`src/rtl/gray_pkg.sv`:
```
// Shared Gray/binary conversion helpers and the SATURATE mode encodings
// used by the Gray up/down counter slice.
package gray_pkg;

    localparam int MAX_W    = 32;
    localparam int SAT_WRAP = 0;
    localparam int SAT_HOLD = 1;

    function automatic logic [MAX_W-1:0] bin2gray(input logic [MAX_W-1:0] b);
        return b ^ (b >> 1);
    endfunction

    // Each binary bit is the XOR of all Gray bits at or above it.
    function automatic logic [MAX_W-1:0] gray2bin(input logic [MAX_W-1:0] g);
        logic [MAX_W-1:0] r;
        r[MAX_W-1] = g[MAX_W-1];
        for (int i = MAX_W - 2; i >= 0; i--) begin
            r[i] = r[i+1] ^ g[i];
        end
        return r;
    endfunction

endpackage

```
`src/rtl/gray_prescaler.sv`:
```
// Clock-enable prescaler: emits one step_int every PRESCALE enabled cycles;
// a load clears the phase so counting restarts cleanly from the loaded value.
module gray_prescaler
    import gray_pkg::*;
#(
    parameter int PRESCALE = 1
) (
    input  logic clk,
    input  logic rst,
    input  logic clk_en,
    input  logic load,
    output logic step_int
);

    localparam int PW = (PRESCALE > 1) ? $clog2(PRESCALE) : 1;
    localparam logic [PW-1:0] LAST = PW'(PRESCALE - 1);

    logic [PW-1:0] pre_q;
    logic [PW-1:0] pre_d;

    // With PRESCALE=1 LAST is 0, so pre stays 0 and every enabled cycle steps.
    always_comb begin
        pre_d    = pre_q;
        step_int = 1'b0;
        if (load) begin
            pre_d = '0;
        end else if (clk_en) begin
            if (pre_q == LAST) begin
                pre_d    = '0;
                step_int = 1'b1;
            end else begin
                pre_d = pre_q + 1'b1;
            end
        end
    end

    always_ff @(posedge clk or negedge rst) begin
        if (!rst) begin
            pre_q <= '0;
        end else begin
            pre_q <= pre_d;
        end
    end

endmodule

```
`src/rtl/gray_updown_counter.sv`:
```
// Parametrised N-bit Gray up/down counter with load, wrap/saturate modes,
// prescaled stepping and registered binary, step and terminal-count outputs.
module gray_updown_counter
    import gray_pkg::*;
#(
    parameter int N        = 4,
    parameter int PRESCALE = 1,
    parameter int SATURATE = 0
) (
    input  logic         clk,
    input  logic         rst,
    input  logic         clk_en,
    input  logic         up_dn,
    input  logic         load,
    input  logic [N-1:0] load_val,
    output logic [N-1:0] gray_out,
    output logic [N-1:0] bin_out,
    output logic         step,
    output logic         tc
);

    localparam logic [N-1:0] TOP    = '1;
    localparam logic [N-1:0] TOP_M1 = {{(N-1){1'b1}}, 1'b0};
    localparam logic [N-1:0] ONE    = N'(1);

    logic         step_int;
    logic [N-1:0] cnt_q,  cnt_d;
    logic [N-1:0] gray_q;
    logic         step_q, step_d;
    logic         tc_q,   tc_d;

    gray_prescaler #(
        .PRESCALE(PRESCALE)
    ) u_prescaler (
        .clk      (clk),
        .rst      (rst),
        .clk_en   (clk_en),
        .load     (load),
        .step_int (step_int)
    );

    // Load beats a step; in saturate mode the limits hold, and tc marks
    // either a wrap or the arrival at a limit.
    always_comb begin
        cnt_d  = cnt_q;
        step_d = 1'b0;
        tc_d   = 1'b0;
        if (load) begin
            cnt_d = N'(gray2bin(MAX_W'(load_val)));
        end else if (step_int) begin
            step_d = 1'b1;
            if (up_dn) begin
                if (cnt_q == TOP) begin
                    if (SATURATE == SAT_WRAP) begin
                        cnt_d = '0;
                        tc_d  = 1'b1;
                    end
                end else begin
                    cnt_d = cnt_q + ONE;
                    tc_d  = (SATURATE == SAT_HOLD) && (cnt_q == TOP_M1);
                end
            end else begin
                if (cnt_q == '0) begin
                    if (SATURATE == SAT_WRAP) begin
                        cnt_d = TOP;
                        tc_d  = 1'b1;
                    end
                end else begin
                    cnt_d = cnt_q - ONE;
                    tc_d  = (SATURATE == SAT_HOLD) && (cnt_q == ONE);
                end
            end
        end
    end

    // Both outputs are registered from the same next value so they never disagree.
    always_ff @(posedge clk or negedge rst) begin
        if (!rst) begin
            cnt_q  <= '0;
            gray_q <= '0;
            step_q <= 1'b0;
            tc_q   <= 1'b0;
        end else begin
            cnt_q  <= cnt_d;
            gray_q <= N'(bin2gray(MAX_W'(cnt_d)));
            step_q <= step_d;
            tc_q   <= tc_d;
        end
    end

    assign gray_out = gray_q;
    assign bin_out  = cnt_q;
    assign step     = step_q;
    assign tc       = tc_q;

endmodule
```
`config.mk`:
```
export PLATFORM = asap7
export DESIGN_NAME = gray_updown_counter
export DESIGN_NICKNAME = d
export VERILOG_FILES = /design/src/rtl/gray_pkg.sv /design/src/rtl/gray_prescaler.sv /design/src/rtl/gray_updown_counter.sv
export SDC_FILE = /design/constraint.sdc
export NUM_CORES = 1
export LEC_CHECK = 0
export ABC_AREA = 1
export BUFFER_PORTS_ARGS = -buffer_cell BUFx2_ASAP7_75t_R
export CAP_MARGIN = 40
export CORE_ASPECT_RATIO = 1.5
export CORE_UTILIZATION = 31
export CORNER = TC
export CTS_CLUSTER_SIZE = 12
export DETAILED_ROUTE_END_ITERATION = 8
export PLACE_DENSITY = 0.51
export SETUP_SLACK_MARGIN = 10.0
export SYNTH_ARGS = -nofsm -noshare
export SYNTH_HDL_FRONTEND = slang
export SYNTH_SLANG_ARGS = --single-unit
```
`constraint.sdc`:
```
# times in ps, capacitances in fF
create_clock -name clk -period 680 [get_ports clk]
set_input_delay 102 -clock clk [delete_from_list [all_inputs] [get_ports clk]]
set_output_delay 102 -clock clk [all_outputs]
set_load 2 [all_outputs]
```
# Word level (Yosys, flattened, before mapping)
# Cells that the tools add are included.
# op_classes
mux,18
n_addsub,3
n_reduce_logical,2
bitwise_logic,4
n_eq_ne,1
# op_table
op,count
$mux W4,5
$mux W1,13
$add A4 B1 Y4 const B,1
$eq A4 B4 Y1 const B,1
$logic_not A4 Y1,1
$sub A4 B1 Y4 const B,1
$xor A4 B3 Y4,1
$xor A1 B1 Y1,3
$reduce_bool A2 Y1,1
$add A1 B1 Y1 const B,1
# totals
word_cells,33
out_inout_bits,10
ff_bits,11
input_bits,9

# Depth between registers and ports, before layout
# Gate-level depths: netlist of run 1.
# logic_depth
depth_word,6
mapped_depth,8
ltp_nobuf,7

# Cells and area by module
# From an unflattened synthesis of run 1, not the netlist that was laid out.
# unflattened
cells_unflattened,62
hier_area_um2,8.617
# by_module_without_submodules
mod,seq_area_each_um2,cells_per_inst,instances,area_each_um2
gray_updown_counter,3.412,60,1,8.413
gray_prescaler,0.000,2,1,0.204

# Worst setup path before layout of run 1
# No wires, ideal clock.
# synth_timing
kind,input to register
start,input port load_val[2]
end,"register gray_q[0], in the netlist gray_out[0]"
required_ps,655.6
n_path_buf,0
setup_time_ps,24.4
slack_ps,429.1
arrival_time_ps,226.5
stages,6
path_cell_list,XOR2x2 AO21x1 NOR2x1 NAND2x1 NAND2x1 XOR2x1
# synth_via
elab_chain_len,5
# synth_rtl
element,line,rtl
from (decl),gray_updown_counter.sv:15,"input logic [N-1:0] load_val,"
$xor A1 B1 Y1 (3 in a row),gray_pkg.sv:18,r[i] = r[i+1] ^ g[i];
$mux W4,gray_updown_counter.sv:48,if (load) begin
net cnt_d[0],gray_updown_counter.sv:27,"logic [N-1:0] cnt_q, cnt_d;"
$xor A4 B3 Y4,gray_pkg.sv:10,return b ^ (b >> 1);
to (signal assigned),gray_updown_counter.sv:85,gray_q <= N'(bin2gray(MAX_W'(cnt_d)));
to (decl),gray_updown_counter.sv:28,logic [N-1:0] gray_q;
# The timed path passes the listed nets, and every way through them passes these cells.
# A chain may end at the register's enable or synchronous reset.

# Worst setup path in the final report of run 1
# layout_timing
start,"register cnt_q[0], in the netlist bin_out[0]"
end,output port bin_out[0]
# layout_rtl
element,line,rtl
from (decl),gray_updown_counter.sv:27,
from (signal assigned),gray_updown_counter.sv:84,cnt_q <= cnt_d;
to (decl),gray_updown_counter.sv:17,"output logic [N-1:0] bin_out,"
# No word-level cell between the ends.

==> results of run 1 <==
## layer usage
metal / GRT usage [%] / wire length, um / up-vias / part of all wire [%]
M1: - / - / 234 / -
M2: 6.52 / 41 / 278 / 30
M3: 7.45 / 74 / 24 / 54
M4: 1.72 / 12 / 9 / 8.8
M5: 1.78 / 7 / 0 / 5.1
M6: 0 / 0 / 0 / 0
M7: 0 / 0 / - / 0
## sequential cells by signal (all words and copies together), names as in the netlist
signal / flops
bin_out: 4
gray_out: 3
step: 1
tc: 1
## area by class of cell
| type | instances | share of cell area, % |
|---|---|---|
| Multi-Input combinational cell | 38 | 37.1 |
| Sequential cell | 9 | 28.3 |
| Tap cell | 48 | 11.6 |
| Timing Repair Buffer | 18 | 10.9 |
| Inverter | 14 | 6.52 |
| Tie cell | 9 | 3.26 |
| Clock buffer | 4 | 2.42 |
## kinds of logic (layout without fill, tap and decap cells)
family / after synthesis / after routing
AOI/OAI and AO/OA: 14 / 14
xor gates and xnor gates: 5 / 5
buffers and inverters: 17 / 36
DFF: 9 / 9
other: 1 / 9
and+or+nand+nor: 19 / 19
## how the worst min path moves through the flow
stage	endpoint	depth (start not counted)
global placement	tc	1
CTS	step	1
finish	step	1
detailed placement	tc	1
global route	gray_out[2]	1
floorplan	tc	1
## power groups by stage
stage          Combinational, mW  Sequential, mW  Clock, mW
6_report                  0.0186          0.0194     0.0111
5_1_grt                   0.0198          0.0196     0.0122
4_1_cts                   0.0190          0.0195     0.0114
3_5_place_dp              0.0189          0.0198          0
3_3_place_gp              0.0188          0.0198          0
2_1_floorplan             0.0169          0.0181          0
## per-stage QoR
stage          instance area, um^2  worst slack, ps
6_report                      12.1              393
5_1_grt                       12.1              386
4_1_cts                       12.1              392
3_5_place_dp                  11.8              392
3_3_place_gp                  11.8              393
2_1_floorplan                 9.55              429
## cells in the mapped netlist (all sizes together)
cell	count	share of area [%]
NOR2	10	11
AOI21	6	7.6
NAND3	1	1.7
BUF	3	5.2
AO21	3	2.9
TIEHI	1	0.48
OAI21	3	3.8
AND2	2	1.9
OAI22	2	3.2
NAND2	5	6.0
DFFASRHQN	9	37
XOR2	5	9.2
INV	14	8.6
OR2	1	0.95
## worst register-to-register path: stages, from the launching register on
cell and delay (ps):
DFFASRHQNx1 104, NOR2x1 46, NAND2x2 21, AOI21x1 16, OR2x2 26, AOI21x1 18
XOR2x1 23
==> metrics.md, run 1 <==
| Metric | Value |
|---|---|
| Fill cell count | 162 |
| Final Util | 42.6% |
| Hold WS | between 50 and 60 ps |
| Clock transition at path regs | 18 ps |
| CTS tree | done |
| CP max-delay cell | DFFASRHQNx1 |
| Synth-to-Final Area Change | 31.2% |
| Post-Synthesis Cells | 65 |
| Final period util | a little over two fifths |
| Vias post-DR | between 500 and 600 |
| Syn. warnings | 1 |
| Setup slack, reg-to-reg | 409 ps |
| Worst path bufs/invs | 2 |
| Setup TNS | 0 ps |
| WL final | between 100 and 150 um |
| Vias in the first global route | approximately 570 |
| Number of synthesized register bits | 9 |
| Largest net degree at the start of global routing | 10 |
| Post-synthesis sequential area ratio | between 30 and 40% |
| Leakage | around 7.0 nW |
| Die height | just under 9 um |
| Placement Rows | 24 |
| Hold Crit Class | in -> async |
| Critical Path End Type | primary output |
| PortBufs | 18 |
| Pre-antenna DRT Iters | 3 |
| Die ar. | about 56 um^2 |
| Crit-path leading delay family | flip-flops |
| Register area | 3.41 um^2 |
| DR WL/cell | around 0.97 um |
| Clock sinks | 9 |
| Worst Path Max Fanout | 6 |
| First-pass GRT wire length | roughly 260 um |
| H-Tree Depth | 1 |
| 1st-iter DRT viols | 17 |
| Post-synth cell types | 22 |
| Commonest cells after routing, fill and taps aside | BUFx2, INVx1, DFFASRHQNx1, TIEHIx1, NOR2x1 |
| CTS buffer count | 3 |
| Core region area | approximately 28 um^2 |
| Boundary Pins | 19 |
| Post-synthesis compound-gate area fraction | ~17% |
| Slew Limit Fails | 0 |
| Max stage delay on crit path | ~100 ps |
| Crit Reg-Reg Endpoint | gray_out[2] |
| Worst R2R Path Depth | 6 |
| Vias/cell | between 3 and 4 |
| CP Class | reg -> out |
| Simple-gate portion of the synthesized area | between 20% and 30% |
| N_diodes | 0 |
| Final #Nets | slightly above 100 |
| Slew HR | 64.9% |
| Commonest non-fill, non-tap cell in the layout | BUFx2 |
| Worst-path cell chain | INVx8 > BUFx2 |
| Worst-Skew Late Latency | 38 ps |
| Crit path launch | bin_out[0] |
| Fin cells | 140 |
| Placed insts | between 100 and 150 |
| Sw Ratio | between 30% and 40% |
| Stages on worst setup path | 2 |
| Largest family of logic cells by synthesized area | simple AND/OR/NAND/NOR gates |
| Max_cap viols | 0 |
| Root Buffer | BUFx2 |
| Worst vdd ir | roughly 0.87 mV |
| Worst endpoint required time | 578 ps |
| Initial cell density of the core | around a third |
| DP HPWL | between 100 and 150 um |
| Logic gate share of total power | a little under two fifths |
| Adder-cell share of the synthesized area | 0% |
| Die width | approximately 6.4 um |
| Tot GR Track Use | under 10% |
| Nature of the critical path startpoint | flop |
| Cell Area, Synth | ~9 um^2 |
| Fin. Hold Viols | 0 |
| Clock network fraction of total power | 22.6% |
| RSZ-0062 raised after global routing | false |
| Final Setup Violations | 0 |
| Final GP Congestion | between 0.4 and 0.5 |
| CP endpoint | bin_out[0] |
| Achievable frequency | approximately 3500 MHz |
| CTS Hold Bufs | 0 |
| Share of cells above drive strength 1 | around two fifths |
| GR Overflow Total | 0 |
| # resized after CTS | 0 |
| PD cells | 4070 nW/um^2 |
| R2R Path Start | bin_out[0] |
| Seq pwr share | around 40% |
| DRC | 0 |
| Multi-input logic area | approximately 4.5 um^2 |
| Final antenna-violating net count | 0 |
| Arr. time, crit path | 185 ps |
| Status | finished clean |
| Post-layout minimum cycle time | between 200 and 300 ps |
| Xor and xnor fraction of the mapped netlist area | under 10% |
| Int Pwr | between 0.03 and 0.04 mW |
| Worst-case clock buffer depth | 2 |
| Syn avg cell area | ~0.14 um^2 |
| Slew @ Worst Pin | about 110 ps |
| Post-CTS Setup Bufs | 0 |
| Net Sw Power | 0.0185 mW |
| Tot Pwr | around 0.05 mW |
| Setup Skew | about 2.4 ps |
(Power assumes the default switching activity.)
==> inputs of run 2 (changes only) <==
--- a/config.mk
+++ b/config.mk
@@ -13,7 +13,7 @@
 export CORNER = TC
 export CTS_CLUSTER_SIZE = 12
 export DETAILED_ROUTE_END_ITERATION = 8
-export PLACE_DENSITY = 0.51
+export PLACE_DENSITY = 0.53
 export SETUP_SLACK_MARGIN = 10.0
 export SYNTH_ARGS = -nofsm -noshare
 export SYNTH_HDL_FRONTEND = slang
==> constraint.sdc (replaced) <==
# times in ps, capacitances in fF
create_clock -name clk -period 253 [get_ports clk]
set_input_delay 37.95 -clock clk [delete_from_list [all_inputs] [get_ports clk]]
set_output_delay 37.95 -clock clk [all_outputs]
set_load 2 [all_outputs]
==> metrics.md, run 2 (synthesis results as in run 1) <==
| Metric | Value |
|---|---|
| Slew HR | 78.2% (+13 points) |
| Net Sw Power | 0.0513 mW (+180%) |
| Hold WS | 9.78 ps (-49.2 ps) |
| Root Buffer | BUFx2 |
| Die height | 8.67 um (unchanged) |
| Worst vdd ir | 2.36 mV (+170%) |
| Worst endpoint required time | 274 ps (-304 ps) |
| Slew Limit Fails | 0 (unchanged) |
| Commonest non-fill, non-tap cell in the layout | BUFx2 |
| PD cells | 10,900 nW/um^2 (+170%) |
| Final period util | a little over nine tenths |
| Initial cell density of the core | 32.5% (unchanged) |
| Sw Ratio | 37.5% (-0.14 points) |
| Worst-path cell chain | AND2x2 > NAND2x2 > AOI21x1 > OR2x2 > AOI21x1 > XOR2x1 |
| Critical Path End Type | flop |
| CTS tree | done |
| Tot GR Track Use | 3.73% (+0.14 points) |
| Final GP Congestion | 0.481 (+0.23%) |
| CP Class | reg -> reg |
| # resized after CTS | 0 (unchanged) |
| Clock network fraction of total power | 22.2% (-0.4 points) |
| Die ar. | 55.9 um^2 (unchanged) |
| Crit-path leading delay family | flip-flops |
| CP max-delay cell | DFFASRHQNx1 |
| PortBufs | 18 (unchanged) |
| Commonest cells after routing, fill and taps aside | BUFx2, INVx1, DFFASRHQNx1, TIEHIx1, NOR2x1 |
| Worst-Skew Late Latency | 38 ps (about the same) |
| Pre-antenna DRT Iters | 2 (-1) |
| Logic gate share of total power | 41.9% (+4.0 points) |
| Clock sinks | 9 (unchanged) |
| Register area | 3.41 um^2 (unchanged) |
| Final antenna-violating net count | 0 (unchanged) |
| Die width | 6.45 um (unchanged) |
| Share of cells above drive strength 1 | 43.3% (+3.1 points) |
| Flip-flop count of the largest register after layout | 4 (unchanged) |
| Setup Skew | 2.00 ps (-0.414 ps) |
| Clock transition at path regs | 18 ps (about the same) |
| Largest net degree at the start of global routing | 10 (unchanged) |
| Vias/cell | 4.01 (+3.1%) |
| Vias post-DR | 582 (+6.8%) |
| Boundary Pins | 19 (unchanged) |
| Achievable frequency | ~4200 MHz |
| DP HPWL | 132 um (+4.0%) |
| RSZ-0062 raised after global routing | true |
| Final #Nets | 107 (+4.9%) |
| Status | finished clean |
| Worst-case clock buffer depth | 2 (unchanged) |
| Seq pwr share | 35.9% (-3.6 points) |
| DRC | 0 (unchanged) |
| Setup TNS | 0 ps (unchanged) |
| Hold Crit Class | in -> async |
| Placement Rows | 24 (unchanged) |
| Vias in the first global route | 622 (+10%) |
| Worst path bufs/invs | 0 (-2) |
| Fill cell count | 177 (+9.3%) |
| Nature of the critical path startpoint | flop |
| 1st-iter DRT viols | 2 (-15) |
| Fin. Hold Viols | 0 (unchanged) |
| Worst Path Max Fanout | 6 (unchanged) |
| Final Setup Violations | 0 (unchanged) |
| Arr. time, crit path | 260 ps (+75 ps) |
| Slew @ Worst Pin | 69.7 ps (-42.6 ps) |
| Post-layout minimum cycle time | about 240 ps |
| Int Pwr | 0.0857 mW (+180%) |
| Leakage | 7.63 nW (+9.7%) |
| CTS buffer count | 3 (unchanged) |
| Core region area | 28.3 um^2 (unchanged) |
| Synth-to-Final Area Change | 36.5% |
| DR WL/cell | 1.06 um (+8.6%) |
| Most used cell, CP | AOI21x1 |
| WL final | 153 um (+13%) |
| Multi-input logic area | 4.48 um^2 (unchanged) |
| H-Tree Depth | 1 (unchanged) |
| N_diodes | 0 (unchanged) |
| First-pass GRT wire length | 251 um (-2.3%) |
| Max stage delay on crit path | 87 ps (-17 ps) |
| Max_cap viols | 0 (unchanged) |
| GR Overflow Total | 0 (unchanged) |
==> run 2: changes by cell type in the layout (fill, tap and decap cells not counted), sizes merged <==
cell and delta:
BUF +5
==> run 2: worst register-to-register path: stages (launching register included) <==
cell and delay (ps):
DFFASRHQNx1 87, AND2x2 39, NAND2x2 13, AOI21x1 13, OR2x2 26, AOI21x1 19
XOR2x1 25
==> run 2: repair_timing <==
item                                    4_1_cts  5_1_grt
endpoints found under the hold margin         9        0
endpoints found under the setup margin        0        1
setup buffers                                 0        2
hold buffers                                  1        0
==> run 2: power by group through the flow <==
stage                     Combinational, mW  Clock (mW)  Sequential [mW]
after global placement               0.0563           0           0.0500
after detailed placement             0.0565           0           0.0502
after CTS                            0.0569      0.0313           0.0493
after floorplan                      0.0455           0           0.0486
final                                0.0574      0.0304           0.0492
after global routing                 0.0606      0.0322           0.0496
==> run 2: final timing paths <==
kind	from	endpoint	slack (ps)	cells after the start
setup / recovery	bin_out[1]	gray_out[2]	13	6
hold / removal	rst	gray_out[1]	10	2
setup reg to reg	bin_out[1]	gray_out[2]	13	6
hold reg to reg	bin_out[3]	tc	68	1
max in group asynchronous	rst	gray_out[0]	229	2
min in group clk	load	step	23	2
==> run 2: final cells by class <==
class                           count  share of cell area [%]
Multi-Input combinational cell     38                    35.7
Sequential cell                     9                    27.2
Timing Repair Buffer               23                    14.3
Tap cell                           48                    11.1
Inverter                           14                    6.27
Tie cell                            9                    3.14
Clock buffer                        4                    2.32
==> run 2: stage by stage <==
stage	instance area [um^2]	total power [mW]	utilization, %	std cells	setup WS [ps]
after CTS	12.4	0.138	43.7	143	11.1
after global routing	12.6	0.142	44.3	145	7.19
after floorplan	9.55	0.0941	-	73	27.1
after global placement	12.0	0.106	42.4	138	10.5
after detailed placement	12.0	0.107	42.4	138	8.71
final	12.6	0.137	44.3	145	13.4
==> run 2: metal layers <==
layer | wire length (um) | track usage, %
M7 | 0 | 0
M6 | 0 | 0
M5 | 10 | 2.67
M4 | 6 | 1.05
M3 | 91 | 8.65
M2 | 44 | 5.57
==> inputs of run 3 (changes only) <==
--- a/config.mk
+++ b/config.mk
@@ -8,12 +8,15 @@
 export ABC_AREA = 1
 export BUFFER_PORTS_ARGS = -buffer_cell BUFx2_ASAP7_75t_R
 export CAP_MARGIN = 40
+export CELL_PAD_IN_SITES_DETAIL_PLACEMENT = 0
+export CELL_PAD_IN_SITES_GLOBAL_PLACEMENT = 1
 export CORE_ASPECT_RATIO = 1.5
 export CORE_UTILIZATION = 31
 export CORNER = TC
 export CTS_CLUSTER_SIZE = 12
 export DETAILED_ROUTE_END_ITERATION = 8
-export PLACE_DENSITY = 0.53
+export PLACE_DENSITY = 0.64
+export REMOVE_ABC_BUFFERS = 1
 export SETUP_SLACK_MARGIN = 10.0
 export SYNTH_ARGS = -nofsm -noshare
 export SYNTH_HDL_FRONTEND = slang
==> metrics.md, run 3 (synthesis results as in run 1) <==
| Metric | Value |
|---|---|
| Die width | 6.45 um (unchanged) |
| PD cells | 11,000 nW/um^2 (+0.33%) |
| Flip-flop count of the largest register after layout | 4 (unchanged) |
| Final #Nets | 105 (-1.9%) |
| Final Setup Violations | 0 (unchanged) |
| Fin. Hold Viols | 0 (unchanged) |
| GR Overflow Total | 0 (unchanged) |
| Worst-case clock buffer depth | 2 (unchanged) |
| Vias/cell | 4.09 (+1.9%) |
| Synth-to-Final Area Change | 34.5% |
| Worst endpoint required time | 273 ps (about the same) |
| DRC | 0 (unchanged) |
| Placed instance area | 12.0 um^2 (unchanged) |
| Post-layout minimum cycle time | 234 ps (-5.27 ps) |
| Commonest non-fill, non-tap cell in the layout | BUFx2 |
| Initial cell density of the core | 32.5% (unchanged) |
| Share of cells above drive strength 1 | 42.1% (-1.2 points) |
| Nature of the critical path startpoint | flop |
| RSZ-0062 raised after global routing | false |
| 1st-iter DRT viols | 2 (unchanged) |
| N_diodes | 0 (unchanged) |
| Placement Rows | 24 (unchanged) |
| Largest net degree at the start of global routing | 10 (unchanged) |
| Slew Limit Fails | 0 (unchanged) |
| Register area | 3.41 um^2 (unchanged) |
| PortBufs | 18 (unchanged) |
| Hold Crit Class | in -> async |
| Final instance area | 12.4 um^2 (-1.4%) |
| Slew @ Worst Pin | 63.7 ps (-6.04 ps) |
| DP HPWL | 128 um (-2.7%) |
| Vias in the first global route | 623 (+0.16%) |
| Max_cap viols | 0 (unchanged) |
| Die ar. | 55.9 um^2 (unchanged) |
| Core region area | 28.3 um^2 (unchanged) |
| Fin cells | 143 (-1.4%) |
| Post-CTS Setup Bufs | 0 (unchanged) |
| Worst Path Max Fanout | 5 (-1) |
| Clock sinks | 9 (unchanged) |
| DR WL/cell | 0.979 um (-7.2%) |
| Final GP Congestion | 0.490 (+1.9%) |
| CTS buffer count | 3 (unchanged) |
| First-pass GRT wire length | 261 um (+4.0%) |
| Achievable frequency | 4270 MHz (+2.3%) |
| Multi-input logic area | 4.48 um^2 (unchanged) |
| Hold WS | 8.55 ps (-1.22 ps) |
| Arr. time, crit path | 254 ps (-6 ps) |
| Final antenna-violating net count | 0 (unchanged) |
| Fill cell count | 184 (+4.0%) |
| Commonest cells after routing, fill and taps aside | BUFx2, INVx1, DFFASRHQNx1, TIEHIx1, NOR2x1 |
| Boundary Pins | 19 (unchanged) |
| Root Buffer | BUFx2 |
| Slew HR | 80.1% (+1.9 points) |
| Placed insts | 138 (unchanged) |
| Clock transition at path regs | 19 ps (+2 ps) |
| # resized after CTS | 0 (unchanged) |
| Worst-Skew Late Latency | 39 ps (about the same) |
| Pre-antenna DRT Iters | 2 (unchanged) |
| CTS tree | done |
| Worst vdd ir | 2.03 mV (-14%) |
| Critical Path End Type | flop |
| Setup Skew | 3.18 ps (+1.18 ps) |
| Status | finished clean |
| Final period util | 92.6% (-2.1 points) |
| Vias post-DR | 585 (+0.52%) |
| Leakage | 7.34 nW (-3.8%) |
| H-Tree Depth | 1 (unchanged) |
| CP Class | reg -> reg |
| WL final | 140 um (-8.5%) |
| Tot GR Track Use | 3.67% (-0.064 points) |
| Die height | 8.67 um (unchanged) |
run 3: area by class of cell:
type / count / area share, %
Multi-Input combinational cell: 38 / 36.2
Sequential cell: 9 / 27.6
Timing Repair Buffer: 21 / 13.1
Tap cell: 48 / 11.3
Inverter: 14 / 6.36
Tie cell: 9 / 3.18
Clock buffer: 4 / 2.36
run 3: through the flow:
step	setup slack, ps	TNS, ps	util [%]	power [mW]
2_1_floorplan	-10.2	-10.2	-	0.0884
3_3_place_gp	18.7	0	42.4	0.106
3_5_place_dp	16.9	0	42.4	0.107
4_1_cts	18.2	0	43.7	0.137
5_1_grt	10.8	0	43.7	0.141
6_report	18.6	0	43.7	0.136
run 3: what timing repair did:
action / 4_1_cts / 5_1_grt
endpoints found under the setup margin: 0 / 0
hold buffers: 1 / 0
endpoints found under the hold margin: 9 / 0
run 3: path summary, 6_finish.rpt:
path	endpoint	from	depth (start not counted)	slack, ps
worst max-delay path	gray_out[2]	bin_out[1]	6	19
worst min-delay path	bin_out[0]	rst	2	9
worst max register to register	gray_out[2]	bin_out[1]	6	19
worst min register to register	tc	bin_out[3]	1	65
max in group asynchronous	bin_out[3]	rst	2	228
min in group clk	step	load	2	21
run 3: worst max-delay path, stage by stage, from the launching register on:
cell and delay [ps]:
DFFASRHQNx1 84, AND2x2 36, NAND2x2 14, AOI21x1 13
OR2x2 25, AOI21x1 18, XOR2x1 24
run 3: metal layers:
layer  routed length (um)  track usage [%]  part of all wire [%]
M7                      0                0                     0
M2                     42             6.38                    30
M3                     76             7.72                    54
M6                      0                0                     0
M5                     15             3.26                    11
M4                      4            0.449                   2.9
run 3: where the power goes:
group	leakage, nW	internal [mW]	switching (mW)
Clock	0.273	0.0160	0.0148
Sequential	1.57	0.0441	0.00492
Combinational	5.49	0.0245	0.0312
